This design was run with modified .lib files in place of the original ASAP7 PDK's. Gate delays, capacitances and power were changed (see the excerpt below), so these are not the results of the original ASAP7. The PDK's .lef, .gds and wire RC files are unchanged.

==> src/rtl/xosera_bus_master_pkg.sv <==
// rtl/xosera_bus_master_pkg.sv - shared strobe polarities and bus master state type
package xv;

  localparam logic CS_ENABLED = 1'b0;
  localparam logic RnW_READ   = 1'b1;
  localparam logic RnW_WRITE  = ~RnW_READ;

  typedef enum logic [2:0] {
    IDLE,
    SETUP,
    STROBE,
    HOLD,
    RELEASE,
    DONE
  } busm_state_t;

endpackage

==> src/rtl/xosera_bus_master_if.sv <==
// rtl/xosera_bus_master_if.sv - request/response handshake and Xosera pin bundle
interface xosera_bus_master_if;
  logic        req_valid_i;
  logic        req_ready_o;
  logic        req_wr_i;
  logic [3:0]  req_reg_i;
  logic        req_byte_i;
  logic        req_bytesel_i;
  logic [15:0] req_data_i;
  logic        rsp_valid_o;
  logic [15:0] rsp_data_o;
  logic        rsp_timeout_o;
  logic        bus_cs_n_o;
  logic        bus_rd_nwr_o;
  logic        bus_bytesel_o;
  logic [3:0]  bus_reg_num_o;
  logic [7:0]  bus_data_o;
  logic        bus_data_oe_o;
  logic [7:0]  bus_data_i;
  logic        bus_dtack_n_i;

  modport master (
    input  req_valid_i, req_wr_i, req_reg_i, req_byte_i, req_bytesel_i, req_data_i,
    input  bus_data_i, bus_dtack_n_i,
    output req_ready_o, rsp_valid_o, rsp_data_o, rsp_timeout_o,
    output bus_cs_n_o, bus_rd_nwr_o, bus_bytesel_o, bus_reg_num_o, bus_data_o, bus_data_oe_o
  );

  modport slave (
    output req_valid_i, req_wr_i, req_reg_i, req_byte_i, req_bytesel_i, req_data_i,
    output bus_data_i, bus_dtack_n_i,
    input  req_ready_o, rsp_valid_o, rsp_data_o, rsp_timeout_o,
    input  bus_cs_n_o, bus_rd_nwr_o, bus_bytesel_o, bus_reg_num_o, bus_data_o, bus_data_oe_o
  );
endinterface

==> src/rtl/xosera_bus_master_sync_ff.sv <==
// rtl/xosera_bus_master_sync_ff.sv - multi-stage synchronizer, resets to deasserted (1)
module xosera_sync_ff #(
  parameter int SYNC_STAGES = 2
) (
  input  logic clk,
  input  logic reset_n_i,
  input  logic d_i,
  output logic q_o
);

  logic [SYNC_STAGES-1:0] sync_q;

  if (SYNC_STAGES == 1) begin : g_one
    always_ff @(posedge clk or negedge reset_n_i) begin
      if (!reset_n_i) sync_q <= '1;
      else            sync_q <= d_i;
    end
  end else begin : g_chain
    always_ff @(posedge clk or negedge reset_n_i) begin
      if (!reset_n_i) sync_q <= '1;
      else            sync_q <= {sync_q[SYNC_STAGES-2:0], d_i};
    end
  end

  assign q_o = sync_q[SYNC_STAGES-1];

endmodule

==> src/rtl/xosera_bus_master.sv <==
// rtl/xosera_bus_master.sv - valid/ready register requests to sequenced Xosera bus cycles
// Words go out as two byte cycles, even (high) byte first.
module xosera_bus_master
  import xv::*;
#(
  parameter int SETUP_CYCLES   = 1,
  parameter int HOLD_CYCLES    = 1,
  parameter int TIMEOUT_CYCLES = 64,
  parameter int SYNC_STAGES    = 2
) (
  input logic                 clk,
  input logic                 reset_n_i,
  xosera_bus_master_if.master bus
);

  localparam int PH_MAX = (SETUP_CYCLES > HOLD_CYCLES) ? SETUP_CYCLES : HOLD_CYCLES;
  localparam int PW     = $clog2(PH_MAX + 1);
  localparam int TW     = $clog2(TIMEOUT_CYCLES + 1);
  localparam logic [PW-1:0] SETUP_LAST = PW'(SETUP_CYCLES - 1);
  localparam logic [PW-1:0] HOLD_LAST  = PW'(HOLD_CYCLES - 1);
  localparam logic [TW-1:0] TO_LAST    = TW'(TIMEOUT_CYCLES - 1);

  busm_state_t   state_q, state_d;
  logic [PW-1:0] ph_q, ph_d;
  logic [TW-1:0] to_q, to_d;
  logic          wr_q, wr_d;
  logic          pend_q, pend_d;
  logic [7:0]    lo_q, lo_d;
  logic [15:0]   rdata_q, rdata_d;
  logic          tmo_q, tmo_d;
  logic          cs_n_q, cs_n_d;
  logic          rnw_q, rnw_d;
  logic          bsel_q, bsel_d;
  logic [3:0]    reg_q, reg_d;
  logic [7:0]    dout_q, dout_d;
  logic          oe_q, oe_d;
  logic          ready_q, ready_d;
  logic          rvalid_q, rvalid_d;
  logic [15:0]   rsp_data_q, rsp_data_d;
  logic          rsp_to_q, rsp_to_d;
  logic          dtack_n_s;

  xosera_sync_ff #(.SYNC_STAGES(SYNC_STAGES)) u_dtack_sync (
    .clk       (clk),
    .reset_n_i (reset_n_i),
    .d_i       (bus.bus_dtack_n_i),
    .q_o       (dtack_n_s)
  );

  always_ff @(posedge clk or negedge reset_n_i) begin
    if (!reset_n_i) begin
      state_q    <= IDLE;
      ph_q       <= '0;
      to_q       <= '0;
      wr_q       <= 1'b0;
      pend_q     <= 1'b0;
      lo_q       <= '0;
      rdata_q    <= '0;
      tmo_q      <= 1'b0;
      cs_n_q     <= ~CS_ENABLED;
      rnw_q      <= RnW_READ;
      bsel_q     <= 1'b0;
      reg_q      <= '0;
      dout_q     <= '0;
      oe_q       <= 1'b0;
      ready_q    <= 1'b1;
      rvalid_q   <= 1'b0;
      rsp_data_q <= '0;
      rsp_to_q   <= 1'b0;
    end else begin
      state_q    <= state_d;
      ph_q       <= ph_d;
      to_q       <= to_d;
      wr_q       <= wr_d;
      pend_q     <= pend_d;
      lo_q       <= lo_d;
      rdata_q    <= rdata_d;
      tmo_q      <= tmo_d;
      cs_n_q     <= cs_n_d;
      rnw_q      <= rnw_d;
      bsel_q     <= bsel_d;
      reg_q      <= reg_d;
      dout_q     <= dout_d;
      oe_q       <= oe_d;
      ready_q    <= ready_d;
      rvalid_q   <= rvalid_d;
      rsp_data_q <= rsp_data_d;
      rsp_to_q   <= rsp_to_d;
    end
  end

  always_comb begin
    state_d    = state_q;
    ph_d       = ph_q;
    to_d       = to_q;
    wr_d       = wr_q;
    pend_d     = pend_q;
    lo_d       = lo_q;
    rdata_d    = rdata_q;
    tmo_d      = tmo_q;
    cs_n_d     = cs_n_q;
    rnw_d      = rnw_q;
    bsel_d     = bsel_q;
    reg_d      = reg_q;
    dout_d     = dout_q;
    oe_d       = oe_q;
    ready_d    = ready_q;
    rvalid_d   = 1'b0;
    rsp_data_d = rsp_data_q;
    rsp_to_d   = rsp_to_q;

    unique case (state_q)
      IDLE: begin
        ready_d = 1'b1;
        if (bus.req_valid_i) begin
          wr_d    = bus.req_wr_i;
          pend_d  = ~bus.req_byte_i;
          lo_d    = bus.req_data_i[7:0];
          rdata_d = '0;
          tmo_d   = 1'b0;
          reg_d   = bus.req_reg_i;
          rnw_d   = bus.req_wr_i ? RnW_WRITE : RnW_READ;
          bsel_d  = bus.req_byte_i ? bus.req_bytesel_i : 1'b0;
          if (!bus.req_wr_i)      dout_d = '0;
          else if (bus.req_byte_i) dout_d = bus.req_data_i[7:0];
          else                     dout_d = bus.req_data_i[15:8];
          oe_d    = bus.req_wr_i;
          ph_d    = '0;
          ready_d = 1'b0;
          state_d = SETUP;
        end
      end
      SETUP: begin
        if (ph_q == SETUP_LAST) begin
          cs_n_d  = CS_ENABLED;
          to_d    = '0;
          state_d = STROBE;
        end else begin
          ph_d = ph_q + 1'b1;
        end
      end
      STROBE: begin
        if (!dtack_n_s) begin
          // pend_q still set means this is the first (high) byte of a word
          if (!wr_q) begin
            if (pend_q) rdata_d[15:8] = bus.bus_data_i;
            else        rdata_d[7:0]  = bus.bus_data_i;
          end
          cs_n_d  = ~CS_ENABLED;
          ph_d    = '0;
          state_d = HOLD;
        end else if (to_q == TO_LAST) begin
          cs_n_d  = ~CS_ENABLED;
          tmo_d   = 1'b1;
          pend_d  = 1'b0;
          ph_d    = '0;
          state_d = HOLD;
        end else begin
          to_d = to_q + 1'b1;
        end
      end
      HOLD: begin
        if (ph_q == HOLD_LAST) begin
          oe_d    = 1'b0;
          to_d    = '0;
          state_d = RELEASE;
        end else begin
          ph_d = ph_q + 1'b1;
        end
      end
      RELEASE: begin
        if (dtack_n_s && pend_q && !tmo_q) begin
          pend_d  = 1'b0;
          bsel_d  = 1'b1;
          dout_d  = wr_q ? lo_q : 8'h00;
          oe_d    = wr_q;
          ph_d    = '0;
          state_d = SETUP;
        end else if (dtack_n_s || to_q == TO_LAST) begin
          rvalid_d   = 1'b1;
          rsp_to_d   = tmo_q | ~dtack_n_s;
          rsp_data_d = (wr_q || tmo_q || !dtack_n_s) ? 16'h0000 : rdata_q;
          state_d    = DONE;
        end else begin
          to_d = to_q + 1'b1;
        end
      end
      DONE: begin
        ready_d = 1'b1;
        state_d = IDLE;
      end
      default: state_d = IDLE;
    endcase
  end

  assign bus.req_ready_o   = ready_q;
  assign bus.rsp_valid_o   = rvalid_q;
  assign bus.rsp_data_o    = rsp_data_q;
  assign bus.rsp_timeout_o = rsp_to_q;
  assign bus.bus_cs_n_o    = cs_n_q;
  assign bus.bus_rd_nwr_o  = rnw_q;
  assign bus.bus_bytesel_o = bsel_q;
  assign bus.bus_reg_num_o = reg_q;
  assign bus.bus_data_o    = dout_q;
  assign bus.bus_data_oe_o = oe_q;

endmodule

==> src/flat_wrapper.sv <==
// flat-port wrapper written by rule: the top's interface ports become plain ports
module xosera_bus_master_flat import xv::*;
#(
  parameter int SETUP_CYCLES   = 1,
  parameter int HOLD_CYCLES    = 1,
  parameter int TIMEOUT_CYCLES = 64,
  parameter int SYNC_STAGES    = 2
)
  (clk, reset_n_i, bus_req_valid_i, bus_req_wr_i, bus_req_reg_i, bus_req_byte_i, bus_req_bytesel_i, bus_req_data_i, bus_bus_data_i, bus_bus_dtack_n_i, bus_req_ready_o, bus_rsp_valid_o, bus_rsp_data_o, bus_rsp_timeout_o, bus_bus_cs_n_o, bus_bus_rd_nwr_o, bus_bus_bytesel_o, bus_bus_reg_num_o, bus_bus_data_o, bus_bus_data_oe_o);
  xosera_bus_master_if bus_i ();
  input logic clk;
  input logic reset_n_i;
  input wire logic [$bits(bus_i.req_valid_i)-1:0] bus_req_valid_i;
  input wire logic [$bits(bus_i.req_wr_i)-1:0] bus_req_wr_i;
  input wire logic [$bits(bus_i.req_reg_i)-1:0] bus_req_reg_i;
  input wire logic [$bits(bus_i.req_byte_i)-1:0] bus_req_byte_i;
  input wire logic [$bits(bus_i.req_bytesel_i)-1:0] bus_req_bytesel_i;
  input wire logic [$bits(bus_i.req_data_i)-1:0] bus_req_data_i;
  input wire logic [$bits(bus_i.bus_data_i)-1:0] bus_bus_data_i;
  input wire logic [$bits(bus_i.bus_dtack_n_i)-1:0] bus_bus_dtack_n_i;
  output wire logic [$bits(bus_i.req_ready_o)-1:0] bus_req_ready_o;
  output wire logic [$bits(bus_i.rsp_valid_o)-1:0] bus_rsp_valid_o;
  output wire logic [$bits(bus_i.rsp_data_o)-1:0] bus_rsp_data_o;
  output wire logic [$bits(bus_i.rsp_timeout_o)-1:0] bus_rsp_timeout_o;
  output wire logic [$bits(bus_i.bus_cs_n_o)-1:0] bus_bus_cs_n_o;
  output wire logic [$bits(bus_i.bus_rd_nwr_o)-1:0] bus_bus_rd_nwr_o;
  output wire logic [$bits(bus_i.bus_bytesel_o)-1:0] bus_bus_bytesel_o;
  output wire logic [$bits(bus_i.bus_reg_num_o)-1:0] bus_bus_reg_num_o;
  output wire logic [$bits(bus_i.bus_data_o)-1:0] bus_bus_data_o;
  output wire logic [$bits(bus_i.bus_data_oe_o)-1:0] bus_bus_data_oe_o;
  assign bus_i.req_valid_i = bus_req_valid_i;
  assign bus_i.req_wr_i = bus_req_wr_i;
  assign bus_i.req_reg_i = bus_req_reg_i;
  assign bus_i.req_byte_i = bus_req_byte_i;
  assign bus_i.req_bytesel_i = bus_req_bytesel_i;
  assign bus_i.req_data_i = bus_req_data_i;
  assign bus_i.bus_data_i = bus_bus_data_i;
  assign bus_i.bus_dtack_n_i = bus_bus_dtack_n_i;
  assign bus_req_ready_o = bus_i.req_ready_o;
  assign bus_rsp_valid_o = bus_i.rsp_valid_o;
  assign bus_rsp_data_o = bus_i.rsp_data_o;
  assign bus_rsp_timeout_o = bus_i.rsp_timeout_o;
  assign bus_bus_cs_n_o = bus_i.bus_cs_n_o;
  assign bus_bus_rd_nwr_o = bus_i.bus_rd_nwr_o;
  assign bus_bus_bytesel_o = bus_i.bus_bytesel_o;
  assign bus_bus_reg_num_o = bus_i.bus_reg_num_o;
  assign bus_bus_data_o = bus_i.bus_data_o;
  assign bus_bus_data_oe_o = bus_i.bus_data_oe_o;
  xosera_bus_master #(.SETUP_CYCLES(SETUP_CYCLES), .HOLD_CYCLES(HOLD_CYCLES), .TIMEOUT_CYCLES(TIMEOUT_CYCLES), .SYNC_STAGES(SYNC_STAGES)) u_core (.clk(clk), .reset_n_i(reset_n_i), .bus(bus_i));
endmodule
==> config.mk <==
export PLATFORM = asap7
export DESIGN_NAME = xosera_bus_master_flat
export DESIGN_NICKNAME = d
export VERILOG_FILES = /design/src/rtl/xosera_bus_master_pkg.sv /design/src/rtl/xosera_bus_master_if.sv /design/src/rtl/xosera_bus_master_sync_ff.sv /design/src/rtl/xosera_bus_master.sv /design/src/flat_wrapper.sv
export SDC_FILE = /design/constraint.sdc
export NUM_CORES = 1
export LEC_CHECK = 0
export BUFFER_PORTS_ARGS = -buffer_cell BUFx2_ASAP7_75t_R
export CORE_UTILIZATION = 62
export CORNER = WC
export DETAILED_ROUTE_END_ITERATION = 7
export PLACE_DENSITY = 0.87
export SYNTH_ARGS = -nofsm -noshare
export SYNTH_HDL_FRONTEND = slang
export SYNTH_SLANG_ARGS = --single-unit
export TNS_END_PERCENT = 50
export WC_NLDM_LIB_FILES = /design/modified/asap7sc7p5t_AO_RVT_SS_nldm_211120.lib /design/modified/asap7sc7p5t_INVBUF_RVT_SS_nldm_220122.lib /design/modified/asap7sc7p5t_OA_RVT_SS_nldm_211120.lib /design/modified/asap7sc7p5t_SIMPLE_RVT_SS_nldm_211120.lib /design/modified/asap7sc7p5t_SEQ_RVT_SS_nldm_220123.lib
==> constraint.sdc <==
# times in ps, capacitances in fF
create_clock -name clk -period 820 [get_ports clk]
set_clock_uncertainty 5 [all_clocks]
set_input_delay 41 -clock clk [delete_from_list [all_inputs] [get_ports clk]]
set_output_delay 41 -clock clk [all_outputs]
set_load 1 [all_outputs]
==> asap7_excerpts/config.mk <==
# Excerpt of asap7/config.mk
# The design's config.mk overrides what is set with ?=.
export DONT_USE_CELLS          = *x1p*_ASAP7* *xp*_ASAP7*
export DONT_USE_CELLS          += SDF* ICG*
export IO_PLACER_H             ?= M4
export IO_PLACER_V             ?= M5
export PLACE_DENSITY ?= 0.60
export MIN_ROUTING_LAYER       ?= M2
export MIN_CLK_ROUTING_LAYER   ?= M4
export MAX_ROUTING_LAYER       ?= M7
==> asap7_excerpts/tech.lef <==
# Excerpt of asap7/lef/asap7_tech_1x_201209.lef
LAYER M2
  TYPE ROUTING ;
  DIRECTION HORIZONTAL ;
  WIDTH 0.018 ;
  PITCH 0.045 0.036 ;
END M2
LAYER M3
  TYPE ROUTING ;
  DIRECTION VERTICAL ;
  PITCH 0.036 ;
  WIDTH 0.018 ;
END M3
LAYER M4
  TYPE ROUTING ;
  DIRECTION HORIZONTAL ;
  PITCH 0.048 ;
  WIDTH 0.024 ;
END M4
LAYER M5
  TYPE ROUTING ;
  DIRECTION VERTICAL ;
  PITCH 0.048 ;
  WIDTH 0.024 ;
END M5
LAYER M6
  TYPE ROUTING ;
  DIRECTION HORIZONTAL ;
  PITCH 0.064 ;
  WIDTH 0.032 ;
END M6
LAYER M7
  TYPE ROUTING ;
  DIRECTION VERTICAL ;
  PITCH 0.064 ;
  WIDTH 0.032 ;
  TYPE ROUTING ;
  DIRECTION VERTICAL ;
END M7
# Excerpt of asap7/lef/asap7sc7p5t_28_R_1x_220121a.lef
SITE asap7sc7p5t
  CLASS CORE ;
  SIZE 0.054 BY 0.270 ;
END asap7sc7p5t
==> asap7_excerpts/setRC.tcl <==
# Excerpt of asap7/setRC.tcl
# kohm/um and fF/um, for estimates until the routed wires are extracted.
set_layer_rc -layer M2 -resistance 4.62311E-02 -capacitance 1.84542E-01
set_layer_rc -layer M3 -resistance 3.63251E-02 -capacitance 1.53955E-01
set_layer_rc -layer M4 -resistance 2.03083E-02 -capacitance 1.89434E-01
set_layer_rc -layer M5 -resistance 1.93005E-02 -capacitance 1.71593E-01
set_layer_rc -layer M6 -resistance 1.18619E-02 -capacitance 1.76146E-01
set_layer_rc -layer M7 -resistance 1.25311E-02 -capacitance 1.47030E-01
set_wire_rc -signal -resistance 3.23151E-02 -capacitance 1.73323E-01
set_wire_rc -clock -resistance 5.13971E-02 -capacitance 1.44549E-01
==> asap7_excerpts/modified/cells.lib <==
/* Modified .lib (not the original ASAP7 values) */
/* Excerpt of the modified library that the flow read. Cells: for some kinds of gate, the type with
   the most instances after synthesis (run 1). It also covers part of the worst setup path after
   synthesis (run 1). Some of that path's arcs have their delay table, with only the index points
   near the path's slews and loads. Of an arc's conditions, only those that set its delay on the
   path are kept. Further tables are examples, with their first few index points only. Units and
   nominal conditions, the same in each file, are given once. Other cells, attributes and tables are
   omitted. */
/* /design/modified/asap7sc7p5t_AO_RVT_SS_nldm_211120.lib (modified) */
library (asap7sc7p5t_AO_RVT_SS_nldm_211120) {
  delay_model : table_lookup;
  capacitive_load_unit (1,ff);
  leakage_power_unit : "1pW";
  time_unit : "1ps";
  voltage_unit : "1V";
  input_threshold_pct_fall : 50;
  input_threshold_pct_rise : 50;
  nom_voltage : 0.63;
  output_threshold_pct_fall : 50;
  output_threshold_pct_rise : 50;
  slew_lower_threshold_pct_fall : 10;
  slew_lower_threshold_pct_rise : 10;
  slew_upper_threshold_pct_fall : 90;
  slew_upper_threshold_pct_rise : 90;
  lu_table_template (delay_template_7x7_x1) {
    variable_1 : input_net_transition;
    variable_2 : total_output_net_capacitance;
  }
  power_lut_template (power_template_7x7_x1) {
    variable_1 : input_transition_time;
    variable_2 : total_output_net_capacitance;
  }
  cell (AO211x2_ASAP7_75t_R) {
    area : 0.23328;
    pin (Y) {
      direction : output;
      function : "(A1 * A2) + (B) + (C)";
      timing () {
        related_pin : "A2";
        timing_sense : positive_unate;
        timing_type : combinational;
        cell_fall (delay_template_7x7_x1) {
          index_1 ("10, 20, 40");
          index_2 ("2.88, 5.76, 11.52");
          values ( \
            "45.3744, 54.5584, 70.5685", \
            "47.7281, 56.8961, 72.9304", \
            "51.7348, 60.9116, 76.9435" \
          );
        }
      }
    }
    pin (A1) {
      direction : input;
      capacitance : 0.986946;
    }
    pin (A2) {
      direction : input;
      capacitance : 0.928954;
    }
    pin (B) {
      direction : input;
      capacitance : 0.898562;
    }
    pin (C) {
      direction : input;
      capacitance : 0.945043;
    }
  }
  cell (AO21x1_ASAP7_75t_R) {
    area : 0.08748;
    leakage_power () {
      value : 1771.08;
    }
    pin (Y) {
      direction : output;
      function : "(A1 * A2) + (B)";
      internal_power () {
        related_pin : "B";
        when : "(!A1 * !A2)";
        rise_power (power_template_7x7_x1) {
          index_1 ("5, 10, 20");
          index_2 ("0.72, 1.44");
          values ( \
            "0.0577972, 0.0596932", \
            "0.056123, 0.0580924", \
            "0.0530448, 0.0547873" \
          );
        }
      }
    }
    pin (A1) {
      direction : input;
      capacitance : 0.601972;
    }
    pin (A2) {
      direction : input;
      capacitance : 0.618055;
    }
    pin (B) {
      direction : input;
      capacitance : 0.619095;
    }
  }
}
/* /design/modified/asap7sc7p5t_INVBUF_RVT_SS_nldm_220122.lib (modified) */
library (asap7sc7p5t_INVBUF_RVT_SS_nldm_211120) {
  lu_table_template (delay_template_7x7_x1) {
    variable_1 : input_net_transition;
    variable_2 : total_output_net_capacitance;
  }
  cell (BUFx2_ASAP7_75t_R) {
    area : 0.0729;
    leakage_power () {
      value : 2112.21;
    }
    pin (Y) {
      direction : output;
      function : "A";
      timing () {
        related_pin : "A";
        timing_sense : positive_unate;
        timing_type : combinational;
        cell_fall (delay_template_7x7_x1) {
          index_1 ("20, 40, 80");
          index_2 ("2.88, 5.76, 11.52");
          values ( \
            "32.7181, 39.5913, 52.208", \
            "38.8416, 45.6874, 58.1733", \
            "48.7644, 55.8737, 68.559" \
          );
        }
      }
    }
    pin (A) {
      direction : input;
      capacitance : 0.42546;
    }
  }
  cell (INVx1_ASAP7_75t_R) {
    area : 0.04374;
    leakage_power () {
      value : 1287.03;
    }
    pin (Y) {
      direction : output;
      function : "!A";
      timing () {
        related_pin : "A";
        timing_sense : negative_unate;
        timing_type : combinational;
        cell_rise (delay_template_7x7_x1) {
          index_1 ("5, 10");
          index_2 ("0.72, 1.44");
          values ( \
            "9.04179, 13.3072", \
            "10.652, 14.9468" \
          );
        }
      }
    }
    pin (A) {
      direction : input;
      capacitance : 0.682944;
    }
  }
}
/* /design/modified/asap7sc7p5t_OA_RVT_SS_nldm_211120.lib (modified) */
library (asap7sc7p5t_OA_RVT_SS_nldm_211120) {
  lu_table_template (delay_template_7x7_x1) {
    variable_1 : input_net_transition;
    variable_2 : total_output_net_capacitance;
  }
  cell (OAI21x1_ASAP7_75t_R) {
    area : 0.11664;
    leakage_power () {
      value : 2672.89;
    }
    pin (Y) {
      direction : output;
      function : "(!A1 * !A2) + (!B)";
      timing () {
        related_pin : "B";
        timing_sense : negative_unate;
        timing_type : combinational;
        when : "(!A1 * A2)";
        cell_rise (delay_template_7x7_x1) {
          index_1 ("20, 40, 80");
          index_2 ("0.72, 1.44");
          values ( \
            "9.45144, 11.5909", \
            "12.4762, 15.4643", \
            "16.2197, 20.453" \
          );
        }
      }
    }
    pin (A1) {
      direction : input;
      capacitance : 1.15163;
    }
    pin (A2) {
      direction : input;
      capacitance : 0.979291;
    }
    pin (B) {
      direction : input;
      capacitance : 1.30767;
    }
  }
}
/* /design/modified/asap7sc7p5t_SIMPLE_RVT_SS_nldm_211120.lib (modified) */
library (asap7sc7p5t_SIMPLE_RVT_SS_nldm_211120) {
  lu_table_template (delay_template_7x7_x1) {
    variable_1 : input_net_transition;
    variable_2 : total_output_net_capacitance;
  }
  power_lut_template (power_template_7x7_x1) {
    variable_1 : input_transition_time;
    variable_2 : total_output_net_capacitance;
  }
  cell (AND2x2_ASAP7_75t_R) {
    area : 0.08748;
    leakage_power () {
      value : 4810.52;
    }
    pin (Y) {
      direction : output;
      function : "(A * B)";
      timing () {
        related_pin : "A";
        timing_sense : positive_unate;
        timing_type : combinational;
        cell_rise (delay_template_7x7_x1) {
          index_1 ("5, 10");
          index_2 ("1.44, 2.88, 5.76");
          values ( \
            "30.8814, 37.0735, 47.9796", \
            "32.4376, 38.6267, 49.5404" \
          );
        }
      }
    }
    pin (A) {
      direction : input;
      capacitance : 0.375897;
    }
    pin (B) {
      direction : input;
      capacitance : 0.411926;
    }
  }
  cell (NAND2x1_ASAP7_75t_R) {
    area : 0.08748;
    leakage_power () {
      value : 2151.99;
    }
    pin (Y) {
      direction : output;
      function : "(!A) + (!B)";
      timing () {
        related_pin : "A";
        timing_sense : negative_unate;
        timing_type : combinational;
        cell_rise (delay_template_7x7_x1) {
          index_1 ("5, 10, 20");
          index_2 ("0.72, 1.44");
          values ( \
            "14.1904, 18.69", \
            "15.7491, 20.2874", \
            "19.1029, 23.6136" \
          );
        }
      }
    }
    pin (A) {
      direction : input;
      capacitance : 0.804662;
    }
    pin (B) {
      direction : input;
      capacitance : 0.804266;
    }
  }
  cell (NOR2x1_ASAP7_75t_R) {
    area : 0.08748;
    leakage_power () {
      value : 2502.18;
    }
    pin (Y) {
      direction : output;
      function : "(!A * !B)";
      timing () {
        related_pin : "A";
        timing_sense : negative_unate;
        timing_type : combinational;
        cell_rise (delay_template_7x7_x1) {
          index_1 ("5, 10");
          index_2 ("0.72, 1.44");
          values ( \
            "18.6859, 24.917", \
            "20.8729, 27.1503" \
          );
        }
      }
      internal_power () {
        related_pin : "B";
        rise_power (power_template_7x7_x1) {
          index_1 ("5, 10, 20");
          index_2 ("0.72, 1.44");
          values ( \
            "0.134297, 0.136252", \
            "0.130696, 0.133041", \
            "0.127792, 0.129699" \
          );
        }
      }
    }
    pin (A) {
      direction : input;
      capacitance : 0.996617;
    }
    pin (B) {
      direction : input;
      capacitance : 1.01299;
    }
  }
  cell (OR3x1_ASAP7_75t_R) {
    area : 0.08748;
    leakage_power () {
      value : 1357.97;
    }
    pin (Y) {
      direction : output;
      function : "(A) + (B) + (C)";
      timing () {
        related_pin : "B";
        timing_sense : positive_unate;
        timing_type : combinational;
        cell_fall (delay_template_7x7_x1) {
          index_1 ("20, 40, 80");
          index_2 ("0.72, 1.44");
          values ( \
            "44.707, 50.1166", \
            "48.9724, 54.3963", \
            "56.3211, 61.9629" \
          );
        }
      }
    }
    pin (A) {
      direction : input;
      capacitance : 0.505245;
    }
    pin (B) {
      direction : input;
      capacitance : 0.470031;
    }
    pin (C) {
      direction : input;
      capacitance : 0.47051;
    }
  }
  cell (TIEHIx1_ASAP7_75t_R) {
    area : 0.04374;
    leakage_power () {
      value : 1.43322;
    }
    pin (H) {
      direction : output;
      function : "1";
    }
  }
  cell (XOR2x2_ASAP7_75t_R) {
    area : 0.16038;
    leakage_power () {
      value : 4476.48;
    }
    pin (Y) {
      direction : output;
      function : "(A * !B) + (!A * B)";
      timing () {
        related_pin : "A";
        timing_sense : positive_unate;
        timing_type : combinational;
        when : "!B";
        cell_rise (delay_template_7x7_x1) {
          index_1 ("5, 10, 20");
          index_2 ("1.44, 2.88");
          values ( \
            "34.0164, 40.3038", \
            "35.5164, 41.7903", \
            "38.1002, 44.3739" \
          );
        }
      }
    }
    pin (A) {
      direction : input;
      capacitance : 0.754057;
    }
    pin (B) {
      direction : input;
      capacitance : 0.802029;
    }
  }
}
/* /design/modified/asap7sc7p5t_SEQ_RVT_SS_nldm_220123.lib (modified) */
library (asap7sc7p5t_SEQ_RVT_SS_nldm_220123) {
  lu_table_template (delay_template_7x7) {
    variable_1 : input_net_transition;
    variable_2 : total_output_net_capacitance;
  }
  power_lut_template (passive_power_template_7x1) {
    variable_1 : input_transition_time;
  }
  cell (DFFASRHQNx1_ASAP7_75t_R) {
    area : 0.37908;
    leakage_power () {
      value : 4364.79;
    }
    pin (QN) {
      direction : output;
      function : "IQN";
      timing () {
        related_pin : "CLK";
        timing_sense : non_unate;
        timing_type : rising_edge;
        cell_fall (delay_template_7x7) {
          index_1 ("5, 10, 20");
          index_2 ("1.44, 2.88, 5.76");
          values ( \
            "96.8743, 112.206, 134.4", \
            "98.8757, 114.21, 136.389", \
            "102.848, 118.188, 140.376" \
          );
        }
      }
    }
    pin (CLK) {
      direction : input;
      capacitance : 0.412283;
      internal_power () {
        when : "(!D * !RESETN * !SETN * !QN)";
        rise_power (passive_power_template_7x1) {
          index_1 ("5, 10, 20");
          values ( \
            "0.169814, 0.168557, 0.166565" \
          );
        }
      }
    }
    pin (D) {
      direction : input;
      capacitance : 0.50142;
    }
    pin (RESETN) {
      direction : input;
      capacitance : 0.668824;
    }
    pin (SETN) {
      direction : input;
      capacitance : 0.975089;
    }
    ff (IQN,IQNN) {
      clear : "!SETN";
      clocked_on : "CLK";
      next_state : "!D";
      preset : "!RESETN";
    }
  }
}
# results with the modified .lib
* Cells and area after synthesis (run 1), for the excerpt's cell types
** Cells by type
- DFFASRHQNx1 :: number 74, area 28.052 um2
- INVx1 :: number 55, area 2.406 um2
- AO21x1 :: number 39, area 3.412 um2
- NOR2x1 :: number 32, area 2.799 um2
- OR3x1 :: number 28, area 2.449 um2
- NAND2x1 :: number 20, area 1.750 um2
- OAI21x1 :: number 19, area 2.216 um2
- BUFx2 :: number 19, area 1.385 um2
- AND2x2 :: number 17, area 1.487 um2
- XOR2x2 :: number 2, area 0.321 um2
- AO211x2 :: number 1, area 0.233 um2
- TIEHIx1 :: number 1, area 0.044 um2
- types not in the excerpt (20) :: number 80, area 9.652 um2
- total :: number 387, area 56.206 um2

* Slew, load and delay along the worst setup path after synthesis (run 1)
Ideal clock, no wire load.
** Launch
- Path type :: register to register
- Launch clock arrival :: 0.0 ps
** Arc by arc
- DFFASRHQNx1 :: arc CLK to QN, edge in and out rise to fall, input slew 0.0 ps, load capacitance 3.55 fF, arc delay 115.4 ps, output arrival 115.4 ps
- OR4x1 :: arc D to Y, edge in and out fall to fall, input slew 71.7 ps, load capacitance 3.29 fF, arc delay 84.4 ps, output arrival 199.7 ps
- OR3x1 :: arc B to Y, edge in and out fall to fall, input slew 47.8 ps, load capacitance 0.94 fF, arc delay 52.1 ps, output arrival 251.8 ps
- BUFx6f :: arc A to Y, edge in and out fall to fall, input slew 21.0 ps, load capacitance 5.34 fF, arc delay 27.9 ps, output arrival 279.7 ps
- AO211x2 :: arc A2 to Y, edge in and out fall to fall, input slew 14.3 ps, load capacitance 5.04 fF, arc delay 53.3 ps, output arrival 333.0 ps
- BUFx2 :: arc A to Y, edge in and out fall to fall, input slew 36.5 ps, load capacitance 4.70 fF, arc delay 42.1 ps, output arrival 375.1 ps
- OR3x1 :: arc B to Y, edge in and out fall to fall, input slew 26.7 ps, load capacitance 1.31 fF, arc delay 50.6 ps, output arrival 425.6 ps
- OAI21x1 :: arc B to Y, edge in and out fall to rise, input slew 24.8 ps, load capacitance 0.50 fF, arc delay 9.5 ps, output arrival 435.1 ps
** At the end point
- Data arrival time :: 435.1 ps
- Required time :: 775.6 ps
- Path slack :: 340.6 ps

# results with the modified .lib
==> results of run 1 <==
==> state kept, by name (all words and copies together), names as in the netlist <==
| signal | flops |
|---|---|
| u_core.bus.rsp_data_o | 16 |
| u_core.rdata_q | 16 |
| u_core.bus.bus_data_o | 8 |
| u_core.lo_q | 8 |
| u_core.to_q | 7 |
| u_core.bus.bus_reg_num_o | 4 |
| u_core.state_q | 3 |
| u_core.u_dtack_sync.sync_q | 2 |
| u_core.bus.bus_bytesel_o | 1 |
| u_core.bus.bus_cs_n_o | 1 |
| u_core.bus.bus_data_oe_o | 1 |
| u_core.bus.bus_rd_nwr_o | 1 |
| u_core.bus.req_ready_o | 1 |
| u_core.bus.rsp_timeout_o | 1 |
| u_core.bus.rsp_valid_o | 1 |
| u_core.pend_q | 1 |
| u_core.tmo_q | 1 |
| u_core.wr_q | 1 |
==> synth_stat cells, types with 2 or more instances <==
library cell  count  area share [%]
OAI21x1          19             3.9
AND4x1            4            0.73
OAI22x1           8             2.1
INVx1            55             4.3
AND2x2           17             2.6
BUFx6f            2            0.52
NAND2x1          20             3.1
AND3x1           13             2.0
OR3x1            28             4.4
XOR2x2            2            0.57
NOR2x1           32             5.0
AO22x1            2            0.47
AOI22x1           2            0.52
AO21x1           39             6.1
BUFx2            19             2.5
AOI21x1          11             2.3
AND5x1            2            0.42
AO32x1            5             1.0
AO31x2            4             1.7
DFFASRHQNx1      74              50
OR2x2             2            0.31
NAND3x1           3            0.86
OA21x2           13             2.4
AO221x1           3            0.78
==> worst max-delay path by stage <==
| stage | start | endpoint | slack, ps | depth (start not counted) |
|---|---|---|---|---|
| floorplan | u_core.to_q[2] | u_core.bus.rsp_data_o[10] | 341 | 7 |
| global placement | u_core.state_q[1] | u_core.to_q[0] | 251 | 5 |
| detailed placement | u_core.state_q[1] | u_core.to_q[0] | 236 | 5 |
| CTS | u_core.state_q[1] | u_core.to_q[0] | 231 | 5 |
| global route | u_core.state_q[1] | u_core.to_q[0] | 202 | 5 |
| finish | u_core.state_q[1] | u_core.to_q[0] | 222 | 5 |
==> power by group through the flow <==
| stage | logic [mW] | registers [mW] | clock network [mW] |
|---|---|---|---|
| floorplan | 0.131 | 0.121 | 0 |
| global placement | 0.145 | 0.131 | 0 |
| detailed placement | 0.148 | 0.131 | 0 |
| CTS | 0.150 | 0.130 | 0.0407 |
| global route | 0.161 | 0.133 | 0.0432 |
| finish | 0.152 | 0.130 | 0.0405 |
==> worst max-delay path, stage by stage, from the launching register on <==
cell and delay, ps:
DFFASRHQNx1 173, INVx1 98, NAND2x1 80, AO32x1 107
AND4x1 70, AO221x1 35
==> cells by family after synthesis <==
logic type,count (synthesis),synth area share [%]
AND/OR/NAND/NOR,122,19.6
XOR/XNOR,3,0.856
other,1,0.0778
flip-flops,74,49.9
buffers and inverters,79,7.73
AO/OA/AOI/OAI,108,21.8
==> routing by layer <==
layer  wire length, µm  up-vias
M1                   -     1567
M2                 356     2224
M5                  36        0
M6                   0        0
M4                 131       41
M3                 561      296
M7                   0        -
==> timing repair <==
| item | in CTS | in global routing |
|---|---|---|
| endpoints found under the hold margin | 42 | 3 |
| gates resized for setup | 0 | 0 |
| hold buffers | 43 | 3 |
| setup endpoints to repair | 0 | 0 |
==> metrics by stage <==
step           instances  hold WS [ps]  util [%]  power (mW)  area [µm²]
5_1_grt              637         0.481      80.0       0.336        69.4
3_5_place_dp         576          35.7      74.6       0.279        64.7
6_report             637         0.506      80.0       0.323        69.4
2_1_floorplan        460         -10.3         -       0.252        59.4
4_1_cts              634         0.942      79.7       0.321        69.2
3_3_place_gp         576          35.5      74.6       0.275        64.7
==> layout make-up <==
cell class | instances | area (µm²)
repair buffers | 117 | 8.57
inverters | 56 | 2.46
well taps | 68 | 1.98
clock inverters | 5 | 0.394
clock buffers | 10 | 0.919
flip-flops and latches | 74 | 28.1
multi-input cells | 233 | 23.8
tie cells | 74 | 3.24
fillers | 379 | 17.4
==> metrics.csv, run 1 <==
metric,value,unit
layout_common_cells,"BUFx2, DFFASRHQNx1, TIEHIx1",
drtIter0Drc,153,
port_buffers,69,
grt_util_m4,2.66,%
timing.rr.start,u_core.state_q[1],
powerDensity,4650,nW/µm²
die_h,11.5,µm
combPwrFrac,47.1,%
dr.pass1.iters,4,
drt_wl_total,1090,µm
grt.m3_usage,21.8,%
nets,600,
worstPathMaxFanout,13,
die_w,11.5,µm
pwr-share-seq,40.4,%
grt-ovfl-total,0,
gp_congestion,0.578,
routed_via_density,6.48,
tns,0,ps
drc,0,
syn_area,56.2,µm²
netSwitchingFraction,46.9,%
critPathCaptureType,flip-flop,
cp-start-kind,flip-flop,
rsz0062_at_grt,false,
tritoncts,done,
yosysUniqueCellTypes,32,
worst_pin_slew,255,ps
ios,70,
p_int,0.170,mW
antenna_left,0,
synth_cells,387,
p_clk_share,12.6,%
timing.rr.end,u_core.to_q[0],
fin_crit,598,ps
diodes,0,
irDropWorstVdd,2.13,mV
power_leakage,873,nW
yosys_register_bits,74,
grt_pass1_wl,1780,µm
grt_pass1_vias,3873,
via_count,4128,
async_flop_share,100,%
dp_hpwl,764,µm
rows,34,
layout_commonest_cell,BUFx2,
yosys_warnings,1,
ys_seq_area_share,49.9,%
cts_root_buf,BUFx2,
clock_sinks,74,
hold_viol,0,
synthFlopType,DFFASRHQNx1,
path_class,flip-flop to flip-flop,
timing.fmax,1670,MHz
arrival,647,ps
syn_to_final_growth,23.4,%
clk_transition_reported_paths,51,ps
status,"finished, final reports clean",
dieArea,133,µm²
initial_core_util,64.8,%
postCtsSetupBuffers,0,
clock_latency,81,ps
cts_max_level,3,
period_share,72.9,%
top_usage_layer,M2,
maxSlewViolCount,0,
place_ws,236,ps
switchingPower,0.151,mW
reg2reg_slack,222,ps
drv_cap,0,
grtUsagem2,22.0,%
syn-mean-instance-area,0.145,µm²
core-area,86.8,µm²
reg2reg_depth,5,
setup_slack,222,ps
globalRouteTotalUtil,10.1,%
grt_max_degree,58,
cts.path.max_buffers,2,
cts_made_buffers,9,
slew_headroom,20.4,%
setup_viol,0,
hold_path_class,primary input to asynchronous set/reset pin,
drive_above_1_share,30.6,%
wl_per_cell,1.70,µm
required,869,ps
(Power assumes the default switching activity.)
==> run 2, diff against run 1 <==
- CORE_UTILIZATION: 62 -> 52
- PLACE_DENSITY: 0.87 -> 0.78
- clock period: 820 -> 510 ps (I/O delays scaled with it)
# results with the modified .lib
==> run 2 against run 1 <==
Against the previous run: fmax up 25%; hold slack better by 2.5 ps; clock power increased by 61%; wire length rose by 9.0%; utilization decreased by 11 points; critical endpoint is now u_core.bus.rsp_data_o[10].
==> metrics.csv, run 2 (same netlist as run 1, synthesis figures left out) <==
metric,value,unit
antenna_left,0,
via_count,4298,
dieArea,154,µm²
arrival,523,ps
diodes,0,
drtIter0Drc,90,
crit_chain,"AND2x2, NAND2x1, BUFx3, AO211x2, INVx2, OAI21x1",
nets,642,
fill_cells,527,
maxSlewViolCount,0,
cts_root_buf,BUFx2,
cts.path.max_buffers,2,
initial_core_util,52.8,%
grt_pass1_wl,1910,µm
hold_path_class,primary input to asynchronous set/reset pin,
placedCellCount,598,
drc,0,
syn_to_final_growth,30.2,%
grt-ovfl-total,0,
critPathBufInv,2,
worstPathMaxFanout,18,
power_leakage,932,nW
dp_hpwl,812,µm
clock_sinks,74,
rows,38,
hold_viol,0,
globalRouteTotalUtil,9.63,%
switchingPower,0.247,mW
p_clk_share,12.1,%
netSwitchingFraction,45.8,%
combPwrFrac,51.1,%
cp-start-kind,flip-flop,
dr.pass1.iters,4,
pwr-share-seq,36.8,%
irDropWorstVdd,3.15,mV
path_class,flip-flop to flip-flop,
setup_slack,31.2,ps
place_ws,24.2,ps
powerDensity,7360,nW/µm²
cp_top_family,flip-flops,
wl_per_cell,1.72,µm
clk_transition_reported_paths,47,ps
crit_path_top_delay_cell,DFFASRHQNx1,
clock_latency,81,ps
grt_pass1_vias,4211,
cts_made_buffers,9,
rsz0062_at_grt,false,
status,"finished, final reports clean",
fin_crit,479,ps
layout_common_cells,"BUFx2, DFFASRHQNx1, TIEHIx1",
routed_via_density,6.25,
fin_cells,688,
ios,70,
tns,0,ps
power,0.539,mW
period_share,93.9,%
p_int,0.291,mW
port_buffers,69,
grt_max_degree,50,
critPathCaptureType,flip-flop,
die_h,12.4,µm
layout_commonest_cell,BUFx2,
cts_max_level,3,
setup_viol,0,
drt_wl_total,1180,µm
drv_cap,0,
die_w,12.4,µm
timing.fmax,2090,MHz
tritoncts,done,
gp_congestion,0.527,
slew_headroom,47.4,%
core-area,106,µm²
required,554,ps
worst_pin_slew,168,ps
drive_above_1_share,35.5,%
critPathMaxStageDelay,138,ps
## run 2: final timing paths
| check | slack, ps | cells past startpoint | to | start |
|---|---|---|---|---|
| setup reg to reg | 31 | 6 | u_core.bus.rsp_data_o[10] | u_core.state_q[0] |
| hold / removal | 3 | 5 | u_core.bus.req_ready_o | reset_n_i |
| hold reg to reg | 68 | 1 | u_core.u_dtack_sync.sync_q[1] | u_core.u_dtack_sync.sync_q[0] |
| setup / recovery | 31 | 6 | u_core.bus.rsp_data_o[10] | u_core.state_q[0] |
| max in group asynchronous | 443 | 5 | u_core.lo_q[7] | reset_n_i |
| min in group clk | 5 | 5 | u_core.wr_q | bus_req_wr_i |
## run 2: through the flow
step                hold WS, ps  area, µm²  utilization (%)
CTS                      0.0977       72.2             67.8
finish                     3.00       73.2             68.8
global route              0.168       73.2             68.8
detailed placement         22.9       66.2             62.2
floorplan                 -25.8       59.4                -
global placement           22.7       66.2             62.2
## run 2: final cells by class
class | instances | area [µm²] | area share (%)
Sequential cell | 74 | 28.1 | 38.3
Multi-Input combinational cell | 233 | 23.8 | 32.5
Timing Repair Buffer | 159 | 12.0 | 16.4
Tie cell | 74 | 3.24 | 4.42
Inverter | 56 | 2.46 | 3.37
Tap cell | 76 | 2.22 | 3.03
Clock buffer | 15 | 1.37 | 1.87
Clock inverter | 1 | 0.0583 | 0.0797
## run 2: power groups by stage
stage / Clock (mW) / Combinational (mW) / Sequential (mW)
floorplan: 0 / 0.210 / 0.195
global placement: 0 / 0.256 / 0.199
detailed placement: 0 / 0.259 / 0.202
CTS: 0.0655 / 0.268 / 0.199
global route: 0.0699 / 0.291 / 0.202
finish: 0.0652 / 0.275 / 0.198
## run 2: routing by layer
layer	up-vias	track usage [%]	wire length [µm]
M6	0	0	0
M3	296	21.0	628
M2	2305	19.8	372
M4	45	2.97	139
M5	0	3.38	43
M7	-	0	0
M1	1652	-	-
## run 2: timing repair
| action | 4_1_cts | 5_1_grt |
|---|---|---|
| endpoints found under the hold margin | 93 | 9 |
| endpoints found under the setup margin | 0 | 16 |
| setup buffers | 0 | 4 |
| hold buffers | 61 | 9 |
## run 2: worst register-to-register path, stage by stage (launching register included)
cell	delay, ps
DFFASRHQNx1	138
AND2x2	71
NAND2x1	24
BUFx3	32
AO211x2	75
INVx2	79
OAI21x1	24
==> run 3, diff against run 2 <==
- CORE_ASPECT_RATIO: not set -> 0.7
# results with the modified .lib
==> run 3 against run 2 <==
Against the previous run: total power shrank 0.36%; sequential power is essentially flat; utilization up 0.39 points; critical path type unchanged; largest power group unchanged.
==> metrics.csv, run 3 (same netlist as run 1, synthesis figures left out) <==
metric,value,unit
status,"finished, final reports clean",
irDropWorstVdd,2.48,mV
globalRouteTotalUtil,9.23,%
hold_path_class,primary input to flip-flop,
dp_hpwl,774,µm
period_share,94.9,%
setup_viol,0,
clock_latency,77,ps
syn_to_final_growth,27.4,%
drive_above_1_share,33.6,%
dieArea,154,µm²
cts_resized,0,
nets,625,
gp_congestion,0.559,
reg2reg_slack,26,ps
reg2reg_depth,5,
grt_util_m4,3.65,%
crit_path_end,u_core.to_q[0],
tns,0,ps
worstPathMaxFanout,7,
cp-start-kind,flip-flop,
core-area,104,µm²
required,552,ps
dr.pass1.iters,3,
clock_sinks,74,
grt-ovfl-total,0,
path_class,flip-flop to flip-flop,
top_usage_layer,M2,
post-route-util,69.2,%
die_w,14.4,µm
cts_max_level,3,
combPwrFrac,49.6,%
slew_headroom,30.0,%
seqCellArea,28.1,µm²
m4_length,133,µm
initial_core_util,54.3,%
grt_max_degree,39,
netSwitchingFraction,45.7,%
cts.path.max_buffers,2,
diodes,0,
drtIter0Drc,81,
drt_wl_total,1110,µm
antenna_left,0,
tritoncts,done,
drc,0,
p_int,0.291,mW
power_leakage,920,nW
multi_input_area,23.8,µm²
timing.rr.end,u_core.to_q[0],
cts_root_buf,BUFx4,
layout_common_cells,"BUFx2, DFFASRHQNx1, TIEHIx1",
arrival,527,ps
powerDensity,7500,nW/µm²
hold_viol,0,
cp-startpoint,u_core.state_q[0],
routed_via_density,6.37,
maxSlewViolCount,0,
fin_crit,484,ps
timing.rr.start,u_core.state_q[0],
clk_transition_reported_paths,30,ps
power,0.537,mW
critPathCaptureType,flip-flop,
rows,31,
pwr-share-seq,36.8,%
worst_pin_slew,224,ps
switchingPower,0.245,mW
via_count,4184,
p_clk_share,13.6,%
die_h,10.7,µm
ios,70,
grt_pass1_vias,4057,
grt.m3_usage,18.4,%
fill_cells,520,
drv_cap,0,
cts_made_buffers,9,
port_buffers,69,
drt-m2-wl,407,µm
grt_pass1_wl,1840,µm
layout_commonest_cell,BUFx2,
rsz0062_at_grt,false,
wl_per_cell,1.69,µm
grtUsagem2,20.5,%
timing.fmax,2070,MHz
wl_m3,522,µm
-- run 3: power groups by stage --
| stage | registers, mW | logic, mW | clock network (mW) |
|---|---|---|---|
| 2_1_floorplan | 0.195 | 0.210 | 0 |
| 3_3_place_gp | 0.198 | 0.257 | 0 |
| 3_5_place_dp | 0.199 | 0.261 | 0 |
| 4_1_cts | 0.197 | 0.266 | 0.0740 |
| 5_1_grt | 0.201 | 0.283 | 0.0779 |
| 6_report | 0.197 | 0.267 | 0.0729 |
-- run 3: layout make-up --
cell class | count | share of cell area [%]
tie cells | 74 | 4.52
repair buffers | 142 | 14.8
clock inverters | 5 | 0.530
inverters | 56 | 3.44
clock buffers | 11 | 1.75
multi-input cells | 233 | 33.2
well taps | 62 | 2.53
flip-flops and latches | 74 | 39.2
-- run 3: worst min-delay path by stage --
stage	endpoint	cells after the start	from	slack [ps]
2_1_floorplan	u_core.bus.bus_cs_n_o	0	reset_n_i	-26
3_3_place_gp	u_core.u_dtack_sync.sync_q[0]	1	bus_bus_dtack_n_i	23
3_5_place_dp	u_core.u_dtack_sync.sync_q[0]	1	bus_bus_dtack_n_i	23
4_1_cts	u_core.bus.bus_bytesel_o	4	bus_req_byte_i	3
5_1_grt	u_core.bus.bus_bytesel_o	4	bus_req_byte_i	5
6_report	u_core.bus.bus_bytesel_o	4	bus_req_byte_i	4
-- run 3: per-layer routing --
layer  vias up  part of all wire (%)
M1        1618                     -
M2        2252                    37
M3         265                    47
M4          49                    12
M5           0                   4.1
M6           0                     0
M7           -                     0
-- run 3: stage by stage --
step / cell area [µm²] / cells / hold WS [ps] / setup slack (ps)
6_report: 71.6 / 657 / 4.39 / 25.9
5_1_grt: 71.6 / 657 / 5.02 / 16.7
4_1_cts: 71.6 / 657 / 2.80 / 31.8
3_5_place_dp: 65.9 / 586 / 22.6 / 32.2
3_3_place_gp: 65.9 / 586 / 22.7 / 50.7
2_1_floorplan: 59.4 / 460 / -25.8 / 30.6
-- run 3: repair_timing --
item                                   4_1_cts  5_1_grt
endpoints found under the hold margin       83        0
setup buffers                                0        0
hold buffers                                55        0
-- run 3: critical path, stage by stage, from the launching register on --
cell and delay [ps]:
DFFASRHQNx1 128, AND2x2 68, NAND2x1 45, AO32x1 102, AND4x1 71, AO221x1 34
